<file path="config.mk">
export PLATFORM = ihp-sg13g2
export DESIGN_NAME = register_scoreboard
export DESIGN_NICKNAME = d
export VERILOG_FILES = /design/src/rtl/register_scoreboard.sv
export SDC_FILE = /design/constraint.sdc
export NUM_CORES = 1
export LEC_CHECK = 0
export ABC_AREA = 0
export ABC_CLOCK_PERIOD_IN_PS = 3100
export BUFFER_PORTS_ARGS = -buffer_cell sg13g2_buf_2
export CAP_MARGIN = 20
export CORE_MARGIN = 18
export CORE_UTILIZATION = 39
export CTS_BUF_LIST = sg13g2_buf_8
export DETAILED_ROUTE_END_ITERATION = 7
export PLACE_DENSITY_LB_ADDON = 0.15
export REMOVE_ABC_BUFFERS = 1
export SLEW_MARGIN = 20
export SYNTH_ARGS = -nofsm -noshare
export SYNTH_HDL_FRONTEND = slang
export SYNTH_SLANG_ARGS = --single-unit
export TNS_END_PERCENT = 10
</file>
<file path="constraint.sdc">
create_clock -name clk -period 3.1 [get_ports clk]
set_input_delay 0.31 -clock clk [delete_from_list [all_inputs] [get_ports clk]]
set_output_delay 0.31 -clock clk [all_outputs]
set_load 0.05 [all_outputs]
</file>
<file path="src/rtl/register_scoreboard.sv">
// rtl/register_scoreboard.sv - per-register pending-write scoreboard with issue stall logic
// Optional macro SCOREBOARD_WB_BYPASS_EN: same-cycle writeback makes a source ready.
module register_scoreboard #(
  parameter int NUM_REGS = 32,
  parameter int CNT_W    = 2
) (
  input  logic                clk,
  input  logic                rst,
  input  logic [4:0]          rs1Addr,
  input  logic [4:0]          rs2Addr,
  input  logic                rs1Used,
  input  logic                rs2Used,
  input  logic                issueValid,
  input  logic                issueWEnable,
  input  logic [4:0]          issueRdAddr,
  output logic                issueAccept,
  input  logic                wbValid,
  input  logic [4:0]          wbRdAddr,
  input  logic                flush,
  output logic                rs1Ready,
  output logic                rs2Ready,
  output logic                stall,
  output logic [NUM_REGS-1:0] busyVector
);

  localparam logic [CNT_W-1:0] CNT_MAX = {CNT_W{1'b1}};
  localparam logic [CNT_W-1:0] CNT_ONE = CNT_W'(1);

  logic [CNT_W-1:0]    cnt [NUM_REGS];
  logic [CNT_W-1:0]    rs1_cnt;
  logic [CNT_W-1:0]    rs2_cnt;
  logic [CNT_W-1:0]    rd_cnt;
  logic [CNT_W-1:0]    wb_cnt;
  logic [NUM_REGS-1:0] inc_vec;
  logic [NUM_REGS-1:0] dec_vec;
  logic                rs1_byp;
  logic                rs2_byp;
  logic                rd_full;

  // Register 0 is never selected, so its lookups always read as idle.
  always_comb begin
    rs1_cnt = '0;
    rs2_cnt = '0;
    rd_cnt  = '0;
    wb_cnt  = '0;
    for (int r = 1; r < NUM_REGS; r++) begin
      if (rs1Addr == 5'(r))     rs1_cnt = cnt[r];
      if (rs2Addr == 5'(r))     rs2_cnt = cnt[r];
      if (issueRdAddr == 5'(r)) rd_cnt  = cnt[r];
      if (wbRdAddr == 5'(r))    wb_cnt  = cnt[r];
    end
  end

`ifdef SCOREBOARD_WB_BYPASS_EN
  assign rs1_byp = wbValid && (wbRdAddr == rs1Addr) && (rs1_cnt == CNT_ONE);
  assign rs2_byp = wbValid && (wbRdAddr == rs2Addr) && (rs2_cnt == CNT_ONE);
`else
  assign rs1_byp = 1'b0;
  assign rs2_byp = 1'b0;
`endif

  assign rs1Ready = !rs1Used || (rs1Addr == 5'd0) || (rs1_cnt == '0) || rs1_byp;
  assign rs2Ready = !rs2Used || (rs2Addr == 5'd0) || (rs2_cnt == '0) || rs2_byp;
  assign rd_full  = issueWEnable && (issueRdAddr != 5'd0) && (rd_cnt == CNT_MAX);

  assign stall       = issueValid && (!rs1Ready || !rs2Ready || rd_full);
  assign issueAccept = issueValid && !stall && !flush;

  always_comb begin
    inc_vec = '0;
    dec_vec = '0;
    for (int r = 1; r < NUM_REGS; r++) begin
      inc_vec[r] = issueAccept && issueWEnable && (issueRdAddr == 5'(r));
      dec_vec[r] = wbValid && (wbRdAddr == 5'(r)) && (cnt[r] != '0);
    end
  end

  // cnt[0] is only ever written by reset/flush, so it stays zero.
  always_ff @(posedge clk or negedge rst) begin
    if (!rst) begin
      for (int r = 0; r < NUM_REGS; r++) cnt[r] <= '0;
    end else if (flush) begin
      for (int r = 0; r < NUM_REGS; r++) cnt[r] <= '0;
    end else begin
      for (int r = 1; r < NUM_REGS; r++) begin
        if (inc_vec[r] && !dec_vec[r])
          cnt[r] <= cnt[r] + CNT_ONE;
        else if (dec_vec[r] && !inc_vec[r])
          cnt[r] <= cnt[r] - CNT_ONE;
      end
    end
  end

  always_comb begin
    busyVector = '0;
    for (int r = 0; r < NUM_REGS; r++) busyVector[r] = (cnt[r] != '0);
  end

`ifndef SYNTHESIS
  wb_underflow: assert property (@(posedge clk) disable iff (!rst)
    !(wbValid && (wbRdAddr != 5'd0) && (wb_cnt == '0)));
`endif

endmodule

</file>
; ---- Word-level counts from Yosys, hierarchy flattened
; Index checks and enable logic that the tools add are counted.
[word_totals]
inputBits = 28
memories = 0
wordCells = 676
mem_bits_ro = 0
register_bits = 62
latch_bits = 0
ram_bits = 0
[classes]
n_mux = 156
bitwise = 0
add_sub_neg = 62
shifts = 0
reduce_logical = 302
n_mul = 0
div = 0
order_cmp = 0
eq_ne = 125
[ops]
columns = operator, count
row1 = "5-bit equality test, second input constant", 64
row2 = 2-bit two-way mux, 155
row3 = 1-bit logical AND, 161
row4 = "5-bit by 4-bit equality test with 1-bit output, second input constant", 32
row5 = 3-bit nonzero test, 31
row6 = "5-bit by 3-bit equality test with 1-bit output, second input constant", 16
row7 = 1-bit logical NOT, 68
row8 = "2-bit by 1-bit adder with 2-bit output, second input constant", 31
row9 = 62-bit two-way mux, 1
row10 = 2-bit nonzero test, 31
row11 = "2-bit by 1-bit subtractor with 2-bit output, second input constant", 31
row12 = "5-bit by 2-bit equality test with 1-bit output, second input constant", 8
row13 = "5-bit by 1-bit equality test with 1-bit output, second input constant", 4
row14 = 5-bit logical NOT, 2
row15 = 1-bit logical OR, 6
row16 = 5-bit nonzero test, 1
row17 = 2-bit logical NOT, 2
row18 = "2-bit equality test, second input constant", 1

; ---- Logic depth before layout (Yosys ltp)
; Gate-level depths: netlist (run 1).
[depth]
ltp_word = 48
mapped_depth = 14
depth_no_buf = 10

; ---- Worst setup path before layout (run 1)
; OpenSTA, ideal clock, no wires.
[synth_timing]
path_kind = in2out
start = in issueRdAddr[0]
end = out issueAccept
path_buffers = 4
slack_ps = 1128
cell_stages = 12
t_arrival_ps = 1662
path_cell_list = buf_8 buf_16 mux2_1 and3_1 a221oi_1 nand4_1 nor4_2 nor3_2 buf_8 nor3_2 buf_8 and2_1
[synth_between]
elab_chain_len = 39
elab_cells_between_ends = 71
[synth_rtl]
columns = element, line
row1 = start: declaration, 15  ; input logic [4:0] issueRdAddr,
row2 = 5-bit by 1-bit equality test with 1-bit output, 49  ; if (issueRdAddr == 5'(r)) rd_cnt = cnt[r];
row3 = 2-bit two-way mux (31 in a row), 49
row4 = 2-bit equality test, 64  ; assign rd_full = issueWEnable && (issueRdAddr != 5'd0) && (rd_cnt == CNT_MAX);
row5 = 1-bit logical AND (*), 64
row6 = 1-bit logical OR (*), 66  ; assign stall = issueValid && (!rs1Ready || !rs2Ready || rd_full);
row7 = 1-bit logical AND (*), 66
row8 = 1-bit logical NOT (*), 67  ; assign issueAccept = issueValid && !stall && !flush;
row9 = 1-bit logical AND (*) (2 in a row), 67
row10 = end: declaration, 16  ; output logic issueAccept,
; Mark *: on every way between the ends. The rest lies on a longest branch, timed or not.

; ---- Worst setup path after layout (run 1)
[layout_timing]
start = in issueRdAddr[4]
end = out issueAccept
; The elaborated chain is that of the path after synthesis.

==> results of run 1 <==
==> per-layer routing <==
metal,part of all wire,global-route usage
Metal3,0.48,0.179
Metal2,0.45,0.237
Metal5,0.0073,0.00173
Metal4,0.062,0.00739
==> worst max-delay path, stage by stage <==
cell and delay [ns]:
buf_2 0.10, buf_1 0.21, buf_1 0.22, nor2b_2 0.11, a221oi_1 0.16, o21ai_1 0.09, a221oi_1 0.21, nor3_2 0.09
buf_1 0.15, nor3_2 0.16, buf_1 0.17, and2_1 0.11, buf_2 0.14
==> final cells by class <==
cell class / count / share of cell area
Clock inverter: 2 / 0.000930
Clock buffer: 17 / 0.0342
Multi-Input combinational cell: 674 / 0.592
Inverter: 44 / 0.0206
Sequential cell: 62 / 0.259
Timing Repair Buffer: 134 / 0.0926
Tie cell: 1 / 0.000620
==> how the worst min path moves through the flow <==
stage	start	to	slack (ns)	cells past startpoint
finish	flush	cnt[39]	0.29	2
global route	flush	cnt[39]	0.28	2
CTS	flush	cnt[39]	0.28	2
detailed placement	cnt[55]	cnt[55]	0.32	2
global placement	cnt[55]	cnt[55]	0.32	2
floorplan	cnt[55]	cnt[55]	0.29	2
==> Yosys cell counts (16+ instances only) <==
cell type and instances:
nor3_1 39, a22oi_1 27, o21ai_1 56, or2_1 39, nand3_1 43, nor2_1 69, and3_1 16, mux2_1 31
nand4_1 22, a221oi_1 23, a21oi_1 41, buf_1 38, buf_4 17, nor4_1 27, buf_2 22, and2_1 30
nor2b_1 45, dfrbpq_1 62, nand2b_1 35, nand2_1 64, inv_1 43
==> kinds of logic (layout without fill, tap and decap cells) <==
group | Yosys count | count (layout)
DFF | 62 | 62
AOI/OAI and AO/OA | 156 | 156
other | 1 | 1
xor gates and xnor gates | 11 | 11
buffers and inverters | 137 | 197
muxes | 34 | 34
and+or+nand+nor | 473 | 473
==> report_power, final <==
part	total [uW]	switching, uW	internal [uW]
sequential	1090	1.74	1080
combinational	207	144	62.9
clock	648	247	400
==> per-stage QoR <==
step                      std cells  total power [uW]
after CTS                       934              1950
after global routing            934              2010
after global placement          915              1300
final                           934              1940
after detailed placement        915              1300
after floorplan                 781              1180
==> run_results.csv, run 1 <==
group,metric,value,unit
synthesis,ys_top_cells_by_area,"dfrbpq_1 (27%), mux2_1 (5.0%), o21ai_1 (4.5%)",
grt,grt_use_total,0.105,
timing,skew,0.00557,ns
synthesis,synthFlopType,"dfrbpq_1",
cells_and_area,num-fill-cells,1883,
pwr,p_per_area,166,nW/um^2
placed_design,dp_slack,0.559,ns
die,start_util,0.401,
synthesis,syn-instance-count,874,
synthesis,synth-compound-area-share,0.143,
timing,drv_fanout,1,
die,die_x,207,um
grt,grt.overflow.total,0,
grt,grt_pass1_wl,48400,um
clocking,cts_max_level,4,
synthesis,synth.distinct_cells,38,
clocking,clk_latency,0.23,ns
timing,fin_crit_sh,0.823,
grt,grt_max_degree,17,
route,drtIter0Drc,530,
clocking,cts.sinks,62,
clocking,post_cts_resized,0,
critical_path,arrival,2.24,ns
timing,hold_viol_final,0,
synthesis,avgSynthCellArea,13.0,um^2
timing,fmax,0.392,GHz
timing,finalMaxSlewViolations,0,
run_status,violations,"max-fanout violations",
cells_and_area,final_core_util,0.413,
cells_and_area,final_net_count,962,
synthesis,post_synth_xor_area_fraction,0.0141,
synthesis,yosys_warnings,1,
die,dieArea,42700,um^2
timing,fin_crit,2.55,ns
clocking,cts_root_buffer,"buf_8",
critical_path,startpoint_type,"input pin",
route,vias,6619,
cells_and_area,largest_register_ffs,62,
die,core,28300,um^2
clocking,ctsHoldBuffers,0,
synthesis,synth_mux_area_frac,0.0596,
die,taps,0,
placed_design,place_area,11300,um^2
timing,totalNegativeSetupSlack,0,ns
synthesis,ys_ff_latch,62,
route,drc,0,
placed_design,portBuffers,62,
clocking,cts_setup_buffers,0,
timing,setup_viol,0,
die,io_pins,64,
clocking,cts_buffers,17,
critical_path,r2r_cells,11,
cells_and_area,layout-drive-gt1-share,0.107,
cells_and_area,final_cell_mix,"buf_1 (72), nor2_1 (69), nand2_1 (64)",
route,drtAntennaViolNets,0,
synthesis,yosys.area_share.simple,0.394,
cells_and_area,syn_to_final_growth,3.12,%
cells_and_area,final_area,11700,um^2
placed_design,gp_congestion,0.543,
route,metal2Wirelength,15100,um
die,fp.dieH,207,um
route,drt-total-wl,33400,um
route,wl_per_cell,35.7,um
cells_and_area,top_register,"cnt",
synthesis,synth_comb_area_leader,"simple AND/OR/NAND/NOR gates",
critical_path,r2r_setup_slack,0.74,ns
synthesis,yosysSeqAreaShare,0.267,
synthesis,synth_area,11400,um^2
run,maxCapViolations,0,
critical_path,rr_startpoint,"cnt[18]",
cells_and_area,diodes,0,
timing,slew_headroom,0.766,
min_path,worst_hold_path_type,"in2reg",
cells_and_area,multiInputGateArea,6930,um^2
cells_and_area,seqCellArea,3040,um^2
pwr,vdd_drop_max,3.66,mV
synthesis,synth_top_area_share,0.267,
clocking,clockBufferDepth,2,
critical_path,crit_required,2.79,ns
die,std_cell_rows,44,
cells_and_area,final_common_cell,"buf_1",
critical_path,setup.worst_path.class,"in2out",
route,viasPerCell,7.09,
clocking,clkTransAtPathRegs,0.03,ns
grt,antenna_found_initial,0,
route,metal3_length,16000,um
route,wl_metal4,2060,um
critical_path,worstReg2RegEnd,"cnt[3]",
placed_design,hpwl,26900,um
critical_path,crit_fanout,8,
timing,layout_setup_ws,0.549,ns
synthesis,synth_area_leader_cell,"dfrbpq_1",
timing,rsz0062_at_grt,"false",
pwr,leakagePower,1.06,uW
timing,hold_ws,0.291,ns
clocking,cts_tree,"built",
grt,grt_pass1_vias,6416,
cells_and_area,largestRegisters,"cnt: 62 flops",
critical_path,worstSetupEndpointType,"output pin",
run_status,run_status,"finished with violations",
critical_path,crit_end,"issueAccept",
timing,tightestPinTransition,0.586,ns
critical_path,crit_start,"issueRdAddr[4]",
route,drtPass1Iterations,5,
Power figures use the tool's default switching activity.
==> run 2, diff against run 1 <==
Settings changed: ABC_AREA 0 to 1, ABC_CLOCK_PERIOD_IN_PS 3100 to 2280.
Clock period 3.1 ns to 2.28 ns, I/O delays scaled along.
==> run_results.csv, run 2 <==
group,metric,value,unit
die,start_util,0.397,
synthesis,ys_top_cells_by_area,"dfrbpq_1 (21%), nand2_1 (17%), nand4_1 (9.5%)",
synthesis,ys_ff_latch,62,
clocking,cts_max_level,4,
cells_and_area,largest_register_ffs,62,
route,vias,8890,
min_path,worst_hold_path_type,"in2async",
pwr,internal_power,2350,uW
synthesis,avgSynthCellArea,10.9,um^2
critical_path,r2r_setup_slack,0.08,ns
cells_and_area,layout-drive-gt1-share,0.199,
run,maxCapViolations,0,
timing,fin_crit_sh,0.964,
cells_and_area,final_cell_mix,"nand2_1 (328), nand3_1 (148), inv_1 (131)",
placed_design,portBuffers,62,
critical_path,crit_required,2.40,ns
synthesis,synth_top_area_share,0.211,
critical_path,startpoint_type,"flip-flop",
grt,grt.overflow.total,0,
synthesis,synthTopCellsByCount,"nand2_1 (329), nand3_1 (148), inv_1 (132)",
grt,grt_max_degree,17,
die,die_x,228,um
run_status,violations,"max-fanout violations",
cells_and_area,final_common_cell,"nand2_1",
critical_path,worstSetupEndpointType,"flip-flop",
grt,grt_pass1_wl,60900,um
timing,slew_headroom,0.854,
timing,hold_viol_final,0,
synthesis,synth.distinct_cells,30,
timing,layout_setup_ws,0.0817,ns
cells_and_area,syn_to_final_growth,5.16,%
synthesis,synth-compound-area-share,0.0294,
die,io_pins,64,
timing,skew,0.00949,ns
clocking,cts_buffers,17,
synthesis,yosys_warnings,1,
cells_and_area,diodes,0,
route,drc,0,
route,wl_per_cell,28.7,um
synthesis,synthFlopType,"dfrbpq_1",
critical_path,worstPathCellList,"nor2_2, nor2_1, nand2_1, nand2_1, nor2_1, nand3_1, nor2_1, nand3_1, nand2_2, nand2_2, nor3_2, buf_8, buf_1, nand4_1, buf_2, a21oi_2, nand2_2, nand2_1",
grt,grt_pass1_vias,8506,
clocking,cts_tree,"built",
placed_design,gp_congestion,0.558,
route,drt-total-wl,40900,um
synthesis,post_synth_xor_area_fraction,0.0313,
die,core,36200,um^2
pwr,seqPwrFrac,0.490,
clocking,clkTransAtPathRegs,0.04,ns
grt,antenna_found_initial,0,
placed_design,hpwl,33600,um
placed_design,placed_cells,1380,
die,taps,0,
critical_path,setup.worst_path.class,"reg2reg",
die,std_cell_rows,50,
route,drtAntennaViolNets,0,
cells_and_area,largestRegisters,"cnt: 62 flops",
pwr,combPwrFrac,0.236,
pwr,power.net_switching,988,uW
pwr,vdd_drop_max,7.69,mV
placed_design,dp_slack,-0.130,ns
synthesis,yosys.area_share.simple,0.573,
synthesis,yosysMostFrequentCell,"nand2_1",
clocking,cts.sinks,62,
die,fp.dieH,228,um
clocking,clk_latency,0.24,ns
critical_path,worstReg2RegEnd,"cnt[9]",
timing,rsz0062_at_grt,"true",
timing,fmax,0.455,GHz
critical_path,r2r_cells,18,
critical_path,arrival,2.31,ns
critical_path,slowest_delay,0.20,ns
pwr,p_per_area,221,nW/um^2
synthesis,synth_mux_area_frac,0,
synthesis,synth_area_leader_cell,"dfrbpq_1",
timing,drv_fanout,1,
pwr,p_clk_frac,0.274,
timing,setup_viol,0,
cells_and_area,num-fill-cells,2476,
synthesis,syn-instance-count,1319,
timing,tightestPinTransition,0.365,ns
clocking,cts_root_buffer,"buf_8",
pwr,leakagePower,1.34,uW
route,drtPass1Iterations,5,
clocking,clockBufferDepth,2,
die,dieArea,52000,um^2
synthesis,synth_area,14400,um^2
route,drtIter0Drc,750,
timing,fin_crit,2.20,ns
run_status,run_status,"finished with violations",
timing,finalMaxSlewViolations,0,
critical_path,rr_startpoint,"cnt[55]",
grt,grt_use_total,0.105,
critical_path,cp_slowest_cell,"nand4_1",
cells_and_area,finalNonFillerCells,1425,
pwr,switching_share,0.296,
cells_and_area,final_net_count,1453,
synthesis,synth_comb_area_leader,"simple AND/OR/NAND/NOR gates",
synthesis,yosysSeqAreaShare,0.211,
route,viasPerCell,6.24,
critical_path,crit_fanout,8,
cells_and_area,top_register,"cnt",
## run 2: cell types whose count changed after synthesis, moves of 37 or more
cell     change
inv_1       +89
nor2_2      +52
nand2_2     +62
o21ai_1     -52
nand2_1    +265
nor2_1      +62
or2_1       -37
nand4_1    +104
nand3_1    +105
## run 2: layer usage
layer	part of all wire	routed length [um]	vias up	global-route usage
Metal3	0.48	19500	308	0.181
Metal2	0.47	19200	4080	0.236
Metal5	0.0025	103	-	0.000806
Metal1	-	-	4495	-
Metal4	0.054	2200	7	0.00658
## run 2: how the worst max path moves through the flow
stage / startpoint / end / slack [ns]
2_1_floorplan: flush / cnt[15] / -0.96
3_3_place_gp: rs1Addr[4] / cnt[59] / -0.10
3_5_place_dp: rs1Addr[4] / cnt[59] / -0.13
4_1_cts: cnt[16] / cnt[9] / 0.02
5_1_grt: cnt[23] / cnt[9] / -0.04
6_report: cnt[55] / cnt[9] / 0.08
## run 2: power by group through the flow
stage / logic [uW] / registers (uW) / clock network, uW
after floorplan: 434 / 1620 / 0
after global placement: 754 / 1640 / 0
after detailed placement: 755 / 1640 / 0
after CTS: 761 / 1630 / 924
after global routing: 856 / 1640 / 974
final: 788 / 1630 / 913
## run 2: final cells by class
class | instances | area (um^2) | area share
clock buffers | 17 | 401 | 0.0265
clock inverters | 2 | 10.9 | 0.000720
inverters | 146 | 858 | 0.0568
multi-input cells | 1005 | 9120 | 0.604
flip-flops and latches | 62 | 3050 | 0.202
tie cells | 1 | 7.26 | 0.000480
repair buffers | 192 | 1660 | 0.110
## run 2: cells by family after synthesis
kind of cell	count (synthesis)
AND/OR/NAND/NOR	937
buffers and inverters	251
flip-flops	62
AO/OA/AOI/OAI	37
XOR/XNOR	31
other	1
## run 2: timing repair
action | 4_1_cts | 5_1_grt
gates resized for setup | 5 | 13
pin swaps | 0 | 14
setup endpoints to repair | 18 | 57
hold buffers | 0 | 0
setup buffers | 0 | 26
## run 2: stage by stage
| stage | hold slack, ns | setup TNS (ns) | total power (uW) | cell area [um^2] | util |
|---|---|---|---|---|---|
| global placement | 0.349 | -1.29 | 2400 | 14400 | 0.398 |
| global route | 0.212 | -0.139 | 3470 | 15100 | 0.418 |
| CTS | 0.221 | 0 | 3320 | 14800 | 0.410 |
| detailed placement | 0.347 | -1.96 | 2400 | 14400 | 0.398 |
| finish | 0.227 | 0 | 3330 | 15100 | 0.418 |
| floorplan | 0.312 | -55.37 | 2050 | 13000 | - |
## run 2: critical path, delay by kind of cell, from the launching register on
family | cells | cell delay (ns)
and+or+nand+nor | 14 | 1.37
buffers and inverters | 3 | 0.44
DFF | 1 | 0.18
AOI/OAI and AO/OA | 1 | 0.08
==> run 3, diff against run 2 <==
Settings changed: CORE_MARGIN 18 to not set, MAX_ROUTING_LAYER set to Metal4.
==> run_results.csv, run 3 (synthesis gave the netlist of run 2 again) <==
group,metric,value,unit
run_status,run_status,"finished with violations",
run_status,violations,"max-fanout violations",
cells_and_area,num-fill-cells,2479,
timing,fin_crit,2.19,ns
critical_path,startpoint_type,"flip-flop",
clocking,cts_tree,"built",
route,drc,0,
grt,grt.overflow.total,0,
pwr,leakagePower,1.32,uW
timing,fmax,0.457,GHz
run,maxCapViolations,0,
route,vias,8957,
grt,antenna_found_initial,0,
cells_and_area,syn_to_final_growth,7.55,%
critical_path,r2r_cells,18,
route,viasPerCell,6.19,
cells_and_area,largest_register_ffs,62,
critical_path,cp_slowest_cell,"dfrbpq_1",
critical_path,r2r_setup_slack,0.09,ns
critical_path,rr_startpoint,"cnt[5]",
die,core,36200,um^2
die,io_pins,64,
placed_design,portBuffers,62,
route,drtAntennaViolNets,0,
cells_and_area,final_common_cell,"nand2_1",
grt,grt_use_total,0.144,
cells_and_area,top_register,"cnt",
min_path,worst_hold_path_type,"in2async",
critical_path,cpMostUsedCell,"nand2_1",
timing,skew,0.00423,ns
timing,rsz0062_at_grt,"true",
cells_and_area,final_area,15500,um^2
timing,layout_setup_ws,0.0940,ns
pwr,p_per_area,217,nW/um^2
placed_design,dp_slack,-0.170,ns
critical_path,slowest_delay,0.25,ns
cells_and_area,diodes,0,
critical_path,arrival,2.31,ns
critical_path,crit_start,"cnt[5]",
cells_and_area,layout-drive-gt1-share,0.213,
route,wl_per_cell,28.1,um
timing,finalMaxSlewViolations,0,
clocking,cts.sinks,62,
timing,setup_viol,0,
placed_design,hpwl,33300,um
timing,tightestPinTransition,0.305,ns
timing,fin_crit_sh,0.959,
critical_path,worstReg2RegEnd,"cnt[6]",
cells_and_area,final_cell_mix,"nand2_1 (328), nand3_1 (148), inv_1 (130)",
clocking,clk_latency,0.24,ns
clocking,clkTransAtPathRegs,0.03,ns
clocking,clockBufferDepth,2,
critical_path,crit_fanout,8,
die,std_cell_rows,50,
grt,grt_max_degree,17,
die,die_x,227,um
timing,hold_ws,0.262,ns
placed_design,place_area,14500,um^2
die,dieArea,51500,um^2
clocking,cts_max_level,4,
die,fp.dieH,227,um
cells_and_area,largestRegisters,"cnt: 62 flops",
critical_path,setup.worst_path.class,"reg2reg",
grt,grt_pass1_vias,8606,
timing,slew_headroom,0.878,
route,drtIter0Drc,572,
route,drtPass1Iterations,5,
grt,grt_pass1_wl,60000,um
critical_path,crit_required,2.40,ns
critical_path,crit_end,"cnt[6]",
timing,hold_viol_final,0,
critical_path,worstSetupEndpointType,"flip-flop",
clocking,cts_buffers,17,
cells_and_area,final_net_count,1474,
placed_design,placed_cells,1380,
critical_path,worstPathCellList,"nor2_2, nor2_1, nand2_1, nand2_1, nor2_1, nand3_1, nor2_2, nand3_1, nand2_2, nand2_2, nor3_2, buf_8, buf_4, nand4_1, buf_1, nand3_1, nand2_1, nand2_1",
die,taps,0,
die,start_util,0.397,
placed_design,gp_congestion,0.662,
timing,drv_fanout,1,
cells_and_area,finalNonFillerCells,1446,
route,drt-total-wl,40600,um
pwr,vdd_drop_max,6.14,mV
clocking,cts_root_buffer,"buf_8",
==> run 3: cell types whose count changed in the layout (fill, tap and decap cells not counted), sizes merged <==
cell and change:
buf +21
==> run 3: per-layer routing <==
layer	routed length [um]	part of all wire	track usage	up-vias
Metal2	19100	0.47	0.238	4122
Metal3	19200	0.47	0.178	294
Metal4	2350	0.058	0.00595	0
Metal1	-	-	-	4541
Metal5	0	0	-	-
==> run 3: stage by stage <==
stage | setup TNS [ns] | power, uW | util
floorplan | -55.37 | 2050 | -
global placement | -4.46 | 2400 | 0.400
detailed placement | -5.24 | 2410 | 0.400
CTS | 0 | 3330 | 0.414
global route | -0.147 | 3500 | 0.427
finish | 0 | 3350 | 0.427
==> run 3: worst max-delay path, delay by kind of cell (launching register included) <==
family                 cells  cell delay [ns]
buffers and inverters      3             0.39
DFF                        1             0.25
and+or+nand+nor           15             1.43
==> run 3: how the worst min path moves through the flow <==
stage                       start  endpoint  slack [ns]  cells after the start
after floorplan           cnt[13]   cnt[13]        0.31                      2
after global placement    cnt[13]   cnt[13]        0.34                      2
after detailed placement  cnt[13]   cnt[13]        0.33                      2
after CTS                     rst   cnt[25]        0.25                      1
after global routing          rst   cnt[12]        0.24                      1
final                         rst   cnt[25]        0.26                      1
==> run 3: what timing repair did <==
item                       4_1_cts  5_1_grt
setup buffers                    7       40
setup endpoints to repair       30       64
gates resized for setup          5       31
pin swaps                        6       22
hold buffers                     0        0
==> run 3: final cells by class <==
type                            count  area, um^2  share of cell area
Tie cell                            1        7.26            0.000469
Multi-Input combinational cell   1005        9140               0.591
Inverter                          146         864              0.0559
Timing Repair Buffer              213        1980               0.128
Clock inverter                      2        10.9            0.000704
Sequential cell                    62        3060               0.198
Clock buffer                       17         401              0.0259
==> run 3: power breakdown <==
part	switching, uW	internal (uW)	total, uW
Clock	351	544	897
Sequential	78.8	1560	1640
Combinational	547	269	816
Total	977	2370	3350
